`config.mk`:
```
export PLATFORM = ihp-sg13g2
export DESIGN_NAME = alu_muldiv
export DESIGN_NICKNAME = d
export VERILOG_FILES = /design/src/rtl/alu_muldiv.sv
export SDC_FILE = /design/constraint.sdc
export NUM_CORES = 2
export LEC_CHECK = 0
export BUFFER_PORTS_ARGS = -buffer_cell sg13g2_buf_4
export CELL_PAD_IN_SITES_DETAIL_PLACEMENT = 1
export CELL_PAD_IN_SITES_GLOBAL_PLACEMENT = 2
export CORE_MARGIN = 20
export CORE_UTILIZATION = 28
export DETAILED_ROUTE_END_ITERATION = 6
export PLACE_DENSITY_LB_ADDON = 0.1
export SLEW_MARGIN = 10
export SYNTH_ARGS = -nofsm -noshare
export SYNTH_HDL_FRONTEND = slang
export SYNTH_SLANG_ARGS = --single-unit
```
`constraint.sdc`:
```
create_clock -name clk -period 3.65 [get_ports clk]
set_clock_uncertainty 0.1 [all_clocks]
set_input_delay 0.9125 -clock clk [delete_from_list [all_inputs] [get_ports clk]]
set_output_delay 0.9125 -clock clk [all_outputs]
set_load 0.01 [all_outputs]
```
`src/rtl/alu_muldiv.sv`:
```
// Registered EX-stage ALU with single-cycle ops and iterative signed/unsigned
// multiply and divide behind a valid/ready handshake.
module alu_muldiv #(
  parameter int WIDTH = 32,
  localparam int SHW = $clog2(WIDTH)
) (
  input  logic             clk,
  input  logic             reset_n,
  input  logic             in_valid,
  output logic             in_ready,
  input  logic [WIDTH-1:0] A,
  input  logic [WIDTH-1:0] B,
  input  logic [4:0]       ALUOp,
  output logic             out_valid,
  output logic [WIDTH-1:0] Y,
  output logic [WIDTH-1:0] Hi,
  output logic             z,
  output logic             v,
  output logic             n
);

  localparam logic [4:0] OP_ADD   = 5'b00000;
  localparam logic [4:0] OP_SUB   = 5'b00001;
  localparam logic [4:0] OP_EQ    = 5'b00101;
  localparam logic [4:0] OP_LT    = 5'b00111;
  localparam logic [4:0] OP_LE    = 5'b01101;
  localparam logic [4:0] OP_SLL   = 5'b01000;
  localparam logic [4:0] OP_SRL   = 5'b01001;
  localparam logic [4:0] OP_SRA   = 5'b01011;
  localparam logic [4:0] OP_PASS  = 5'b11010;
  localparam logic [4:0] OP_AND   = 5'b11000;
  localparam logic [4:0] OP_NOR   = 5'b10001;
  localparam logic [4:0] OP_OR    = 5'b11110;
  localparam logic [4:0] OP_XNOR  = 5'b11001;
  localparam logic [4:0] OP_XOR   = 5'b10110;
  localparam logic [4:0] OP_MULT  = 5'b10000;
  localparam logic [4:0] OP_MULTU = 5'b10010;
  localparam logic [4:0] OP_DIV   = 5'b10100;
  localparam logic [4:0] OP_DIVU  = 5'b10011;

  localparam int M = WIDTH - 1;
  localparam logic [WIDTH-1:0]   ZERO_W   = {WIDTH{1'b0}};
  localparam logic [WIDTH-1:0]   ONES_W   = {WIDTH{1'b1}};
  localparam logic [WIDTH-1:0]   ONE_W    = {{(WIDTH-1){1'b0}}, 1'b1};
  localparam logic [WIDTH-1:0]   MIN_W    = {1'b1, {(WIDTH-1){1'b0}}};
  localparam logic [2*WIDTH-1:0] ONE_2W   = {{(2*WIDTH-1){1'b0}}, 1'b1};
  localparam logic [SHW-1:0]     CNT_ZERO = {SHW{1'b0}};
  localparam logic [SHW-1:0]     CNT_ONE  = {{(SHW-1){1'b0}}, 1'b1};
  localparam logic [SHW-1:0]     CNT_TOP  = {SHW{1'b1}};

  typedef enum logic [1:0] {IDLE, CALC, FIX} state_t;

  state_t           state_r;
  logic [SHW-1:0]   cnt_r;
  logic             fix_ph_r;
  logic             is_div_r;
  logic             neg_q_r;
  logic             neg_r_r;
  logic             div0_r;
  logic             ovf_r;
  logic [WIDTH-1:0] opa_raw_r;
  logic [WIDTH-1:0] opb_r;
  logic [WIDTH-1:0] hi_r;
  logic [WIDTH-1:0] lo_r;

  logic [WIDTH-1:0] alu_y_s, sum_s, dif_s;
  logic             alu_v_s;
  logic [SHW-1:0]   sh_s;
  logic             multi_s, sgn_s, div_s;
  logic [WIDTH-1:0] mag_a_s, mag_b_s;
  logic [WIDTH:0]   add_s, rsh_s, diff_s;
  logic [WIDTH-1:0] step_hi_s, step_lo_s, fix_hi_s, fix_lo_s;
  logic             mz_s, mn_s, mv_s;

  assign in_ready = (state_r == IDLE);

  // Single-cycle result and overflow for the operation currently presented
  always_comb begin
    alu_y_s = ZERO_W;
    alu_v_s = 1'b0;
    sum_s   = A + B;
    dif_s   = A - B;
    sh_s    = B[SHW-1:0];
    case (ALUOp)
      OP_ADD:  begin
        alu_y_s = sum_s;
        alu_v_s = (A[M] == B[M]) && (sum_s[M] != A[M]);
      end
      OP_SUB:  begin
        alu_y_s = dif_s;
        alu_v_s = (A[M] != B[M]) && (dif_s[M] != A[M]);
      end
      OP_EQ:   alu_y_s = {{(WIDTH-1){1'b0}}, (A == B)};
      OP_LT:   alu_y_s = {{(WIDTH-1){1'b0}}, ($signed(A) < $signed(B))};
      OP_LE:   alu_y_s = {{(WIDTH-1){1'b0}}, ($signed(A) <= $signed(B))};
      OP_SLL:  alu_y_s = A << sh_s;
      OP_SRL:  alu_y_s = A >> sh_s;
      OP_SRA:  alu_y_s = $signed(A) >>> sh_s;
      OP_PASS: alu_y_s = A;
      OP_AND:  alu_y_s = A & B;
      OP_NOR:  alu_y_s = ~(A | B);
      OP_OR:   alu_y_s = A | B;
      OP_XNOR: alu_y_s = ~(A ^ B);
      OP_XOR:  alu_y_s = A ^ B;
      default: alu_y_s = ZERO_W;
    endcase
  end

  // Classify the presented op and form operand magnitudes for the iterative unit
  always_comb begin
    multi_s = 1'b0;
    sgn_s   = 1'b0;
    div_s   = 1'b0;
    case (ALUOp)
      OP_MULT:  begin multi_s = 1'b1; sgn_s = 1'b1; end
      OP_MULTU: begin multi_s = 1'b1; end
      OP_DIV:   begin multi_s = 1'b1; sgn_s = 1'b1; div_s = 1'b1; end
      OP_DIVU:  begin multi_s = 1'b1; div_s = 1'b1; end
      default:  begin multi_s = 1'b0; end
    endcase
    if (sgn_s && A[M]) mag_a_s = ~A + ONE_W;
    else               mag_a_s = A;
    if (sgn_s && B[M]) mag_b_s = ~B + ONE_W;
    else               mag_b_s = B;
  end

  // One shift-add (mul) or restoring-subtract (div) step on {hi_r, lo_r}
  always_comb begin
    add_s  = {(WIDTH+1){1'b0}};
    rsh_s  = {hi_r, lo_r[M]};
    diff_s = rsh_s - {1'b0, opb_r};
    if (is_div_r) begin
      if (!diff_s[WIDTH]) begin
        step_hi_s = diff_s[WIDTH-1:0];
        step_lo_s = {lo_r[WIDTH-2:0], 1'b1};
      end else begin
        step_hi_s = rsh_s[WIDTH-1:0];
        step_lo_s = {lo_r[WIDTH-2:0], 1'b0};
      end
    end else begin
      add_s     = {1'b0, hi_r} + (lo_r[0] ? {1'b0, opb_r} : {(WIDTH+1){1'b0}});
      step_hi_s = add_s[WIDTH:1];
      step_lo_s = {add_s[0], lo_r[WIDTH-1:1]};
    end
  end

  // Sign correction and divide special cases, then the flags of the final pair
  always_comb begin
    if (!is_div_r) begin
      if (neg_q_r) {fix_hi_s, fix_lo_s} = ~{hi_r, lo_r} + ONE_2W;
      else         {fix_hi_s, fix_lo_s} = {hi_r, lo_r};
    end else if (div0_r) begin
      fix_lo_s = ONES_W;
      fix_hi_s = opa_raw_r;
    end else if (ovf_r) begin
      fix_lo_s = MIN_W;
      fix_hi_s = ZERO_W;
    end else begin
      fix_lo_s = neg_q_r ? (~lo_r + ONE_W) : lo_r;
      fix_hi_s = neg_r_r ? (~hi_r + ONE_W) : hi_r;
    end
    if (is_div_r) begin
      mz_s = (lo_r == ZERO_W);
      mn_s = lo_r[M];
      mv_s = div0_r | ovf_r;
    end else begin
      mz_s = ({hi_r, lo_r} == {2*WIDTH{1'b0}});
      mn_s = hi_r[M];
      mv_s = 1'b0;
    end
  end

  // Control FSM, iterative datapath registers and registered outputs
  always_ff @(posedge clk or negedge reset_n) begin
    if (!reset_n) begin
      state_r   <= IDLE;
      cnt_r     <= CNT_ZERO;
      fix_ph_r  <= 1'b0;
      is_div_r  <= 1'b0;
      neg_q_r   <= 1'b0;
      neg_r_r   <= 1'b0;
      div0_r    <= 1'b0;
      ovf_r     <= 1'b0;
      opa_raw_r <= ZERO_W;
      opb_r     <= ZERO_W;
      hi_r      <= ZERO_W;
      lo_r      <= ZERO_W;
      out_valid <= 1'b0;
      Y         <= ZERO_W;
      Hi        <= ZERO_W;
      z         <= 1'b0;
      v         <= 1'b0;
      n         <= 1'b0;
    end else begin
      out_valid <= 1'b0;
      case (state_r)
        IDLE: begin
          if (in_valid && multi_s) begin
            is_div_r  <= div_s;
            neg_q_r   <= sgn_s & (A[M] ^ B[M]);
            neg_r_r   <= sgn_s & A[M];
            div0_r    <= div_s & (B == ZERO_W);
            ovf_r     <= (ALUOp == OP_DIV) && (A == MIN_W) && (B == ONES_W);
            opa_raw_r <= A;
            opb_r     <= mag_b_s;
            hi_r      <= ZERO_W;
            lo_r      <= mag_a_s;
            cnt_r     <= CNT_TOP;
            fix_ph_r  <= 1'b0;
            state_r   <= CALC;
          end else if (in_valid) begin
            Y         <= alu_y_s;
            Hi        <= ZERO_W;
            z         <= (alu_y_s == ZERO_W);
            n         <= alu_y_s[M];
            v         <= alu_v_s;
            out_valid <= 1'b1;
          end else begin
            state_r <= IDLE;
          end
        end
        CALC: begin
          hi_r  <= step_hi_s;
          lo_r  <= step_lo_s;
          cnt_r <= cnt_r - CNT_ONE;
          if (cnt_r == CNT_ZERO) state_r <= FIX;
          else                   state_r <= CALC;
        end
        FIX: begin
          // First FIX cycle corrects the pair in place; the second publishes it.
          if (!fix_ph_r) begin
            hi_r     <= fix_hi_s;
            lo_r     <= fix_lo_s;
            fix_ph_r <= 1'b1;
          end else begin
            Y         <= lo_r;
            Hi        <= hi_r;
            z         <= mz_s;
            n         <= mn_s;
            v         <= mv_s;
            out_valid <= 1'b1;
            fix_ph_r  <= 1'b0;
            state_r   <= IDLE;
          end
        end
        default: state_r <= IDLE;
      endcase
    end
  end

endmodule

```
==> impl_metrics.tcl <==
set metrics [dict create \
    std_cell_rows 108 \
    syn-num-nets 4014 \
    clk_pin_slew_worst_paths_ps 30 \
    drt_first_pass_iters 5 \
    drv_fanout 0 \
    hold_viol 0 \
    cts_made_buffers 32 \
    drc_errors 0 \
    initial_core_util_pct 28.4 \
    p_per_area_mw_per_mm2 271 \
    num_tap_cells 0 \
    worst_pin_slew_ps 820 \
    detail_route.wl_per_cell_um 43.1 \
    antenna_found_initial 1 \
    drtIter0Drc 2294 \
    holdWs_ps 184 \
    dp_slack_ps -663 \
    clkLatencyLatePin_ps 270 \
    synth-seq-cells 209 \
    layout-drive-gt1-share_pct 8.87 \
    vias 32500 \
    yosysTopAreaCellShare_pct 21.3 \
    port_buffers 140 \
    synth_cell_type_count 38 \
    peakVddDrop_v 0.0193 \
    critPathSlowestCell "a221oi_1" \
    nets 4726 \
    cts_tree "built" \
    dieArea_sq_mm 0.207 \
    end_kind "register" \
    synth_common_cells "472 x o21ai_1, 407 x buf_1, 406 x nand2_1" \
    hp-class "reg -> reg" \
    netlist_instances 3942 \
    viasPerCell 6.97 \
    pin_count 141 \
    synth-main-ff-cell "dfrbpq_1" \
    outcome "finished with violations" \
    layout_worst_path_cycle_share_pct 103 \
    synth.most_common_cell "o21ai_1" \
    synth_area_per_cell_sq_um 12.2 \
    relSlewSlack_pct 67.3 \
    drv_slew 0 \
    wl_um 201000 \
    syn_to_final_growth_pct 17.0 \
    grt_pass1_wl_um 283000 \
    overflow 0 \
    post-route-min-period_ps 3760 \
    ctsLongestPathBuffers 3 \
    ys_top_cells_by_area "dfrbpq_1 21%, o21ai_1 8.9%, buf_1 6.1%" \
    failed_checks "setup timing" \
    setup_slack_ps -115 \
    leakagePower_nw 6890 \
    cap_violations 0 \
    dp_hpwl_um 172000 \
    cts.sinks 209 \
    reg2reg_slack_ps 340 \
    cp.required_ps 3690 \
    crit_chain "buf_16 > a22oi_1 > nor2_2 > a221oi_1 > buf_2 > a221oi_1 > buf_2 > a221oi_1 > buf_2 > o21ai_1 > nand4_1 > buf_8 > o21ai_1 > a21oi_2 > buf_2 > nor4_2 > nor3_2 > o21ai_1 > o21ai_1 > a221oi_1 > buf_2 > o21ai_1" \
    grt_max_degree 9 \
    grt_setup_unrepaired "true" \
    max_stage_delay_ps 400 \
    grt_pass1_vias 32900 \
    worstPathArrival_ps 3810 \
    ctsRootBufferMaster "buf_16" \
    yosysTopAreaCell "dfrbpq_1" \
    syn-cell-area_sq_mm 0.0481 \
    max_freq_mhz 266 \
    final_cells 4655 \
    yosysWarnings 1 \
    diodes 0 \
    coreArea_sq_mm 0.169 \
    gp_congestion 0.560 \
    synth-seq-area-share_pct 21.3 \
    path_max_fanout 7 \
    die_h_um 455 \
    antenna_left 0 \
    die_w_um 455 \
    dp.cells 4556 \
    cp-start-kind "input pin" \
    critical_path_class "in -> reg" \
    finalSetupViolations 3 \
    htreeDepth 2 \
    grt_use_total_pct 12.2 \
    p_total_mw 15.3 \
]
[state kept, by name (all words and copies together) (netlist names), 2 cells and up]
| register | cells |
|---|---|
| opa_raw_r | 32 |
| cnt_r | 5 |
| state_r | 2 |
| Y | 32 |
| opb_r | 32 |
| hi_r | 32 |
| Hi | 32 |
| lo_r | 32 |
[cell families (layout without fill, tap and decap cells)]
group | after synthesis | in the layout | share of synthesized area (%)
AND/OR/NAND/NOR | 1523 | 1523 | 27.3
AO/OA/AOI/OAI | 1086 | 1086 | 23.0
buffers and inverters | 718 | 1431 | 11.7
XOR/XNOR | 233 | 233 | 7.03
flip-flops | 209 | 209 | 21.3
multiplexers | 173 | 173 | 9.72
[metrics by stage]
stage | util (%) | instance area, sq um | TNS, ps
6_report | 33.3 | 56300 | -259
3_5_place_dp | 31.8 | 53800 | -4330
2_1_floorplan | - | 48100 | 0
4_1_cts | 33.0 | 55800 | -0.837
5_1_grt | 33.3 | 56300 | -557
3_3_place_gp | 31.8 | 53800 | -2960
[layout make-up]
class	count	area (sq um)
clock buffers	34	1540
fillers	12900	113000
flip-flops and latches	209	10200
inverters	154	847
clock inverters	1	5.44
multi-input cells	3015	32400
repair buffers	1242	11300
[worst paths after layout]
| path | depth (start not counted) | from | to |
|---|---|---|---|
| worst max-delay path | 22 | B[0] | v |
| worst min-delay path | 2 | opb_r[19] | opb_r[19] |
| worst max register to register | 18 | opb_r[0] | hi_r[29] |
| worst min register to register | 2 | opb_r[19] | opb_r[19] |
| max in group asynchronous | 5 | reset_n | opa_raw_r[0] |
| min in group asynchronous | 2 | reset_n | state_r[1] |
[worst max-delay path: cells and delay by family]
family | cells | cell delay (ps)
compound gates | 11 | 1480
buf+inv | 7 | 870
simple gates | 4 | 550
[power by group]
group	internal, mW	total [mW]	switching [mW]
Combinational	3.22	8.08	4.87
Clock	1.36	2.14	0.778
Sequential	4.38	5.05	0.668
Total	8.95	15.3	6.31
[layer usage]
| layer | routed length [um] | GRT usage, % |
|---|---|---|
| Metal2 | 101000 | 30.0 |
| Metal3 | 86700 | 18.8 |
| Metal4 | 12200 | 0.889 |
| Metal5 | 899 | 0.145 |
[cell usage in the layout (no fill, tap or decap), types with 17 or more instances in the layout]
cell,n
nor4_1,38
nor4_2,17
nand2_1,405
a221oi_1,127
o21ai_1,472
or2_1,42
a21oi_1,276
inv_1,150
dfrbpq_1,209
buf_4,174
buf_8,35
a21o_1,88
buf_1,916
buf_16,40
and2_1,92
nand2b_1,98
xor2_1,62
nor2b_1,71
nor3_1,133
xnor2_1,171
mux4_1,77
nor2_1,374
or4_1,18
a22oi_1,114
nand3_1,105
buf_2,111
nand4_1,49
nand3b_1,17
mux2_1,95
[what timing repair did]
| item | in CTS | in global routing |
|---|---|---|
| setup endpoints to repair | 3 | 16 |
| hold buffers | 0 | 0 |
| resized for setup | 22 | 56 |
| setup buffers | 47 | 26 |
| pin swaps | 21 | 53 |
Note: power is estimated with default switching activity, not from simulation.
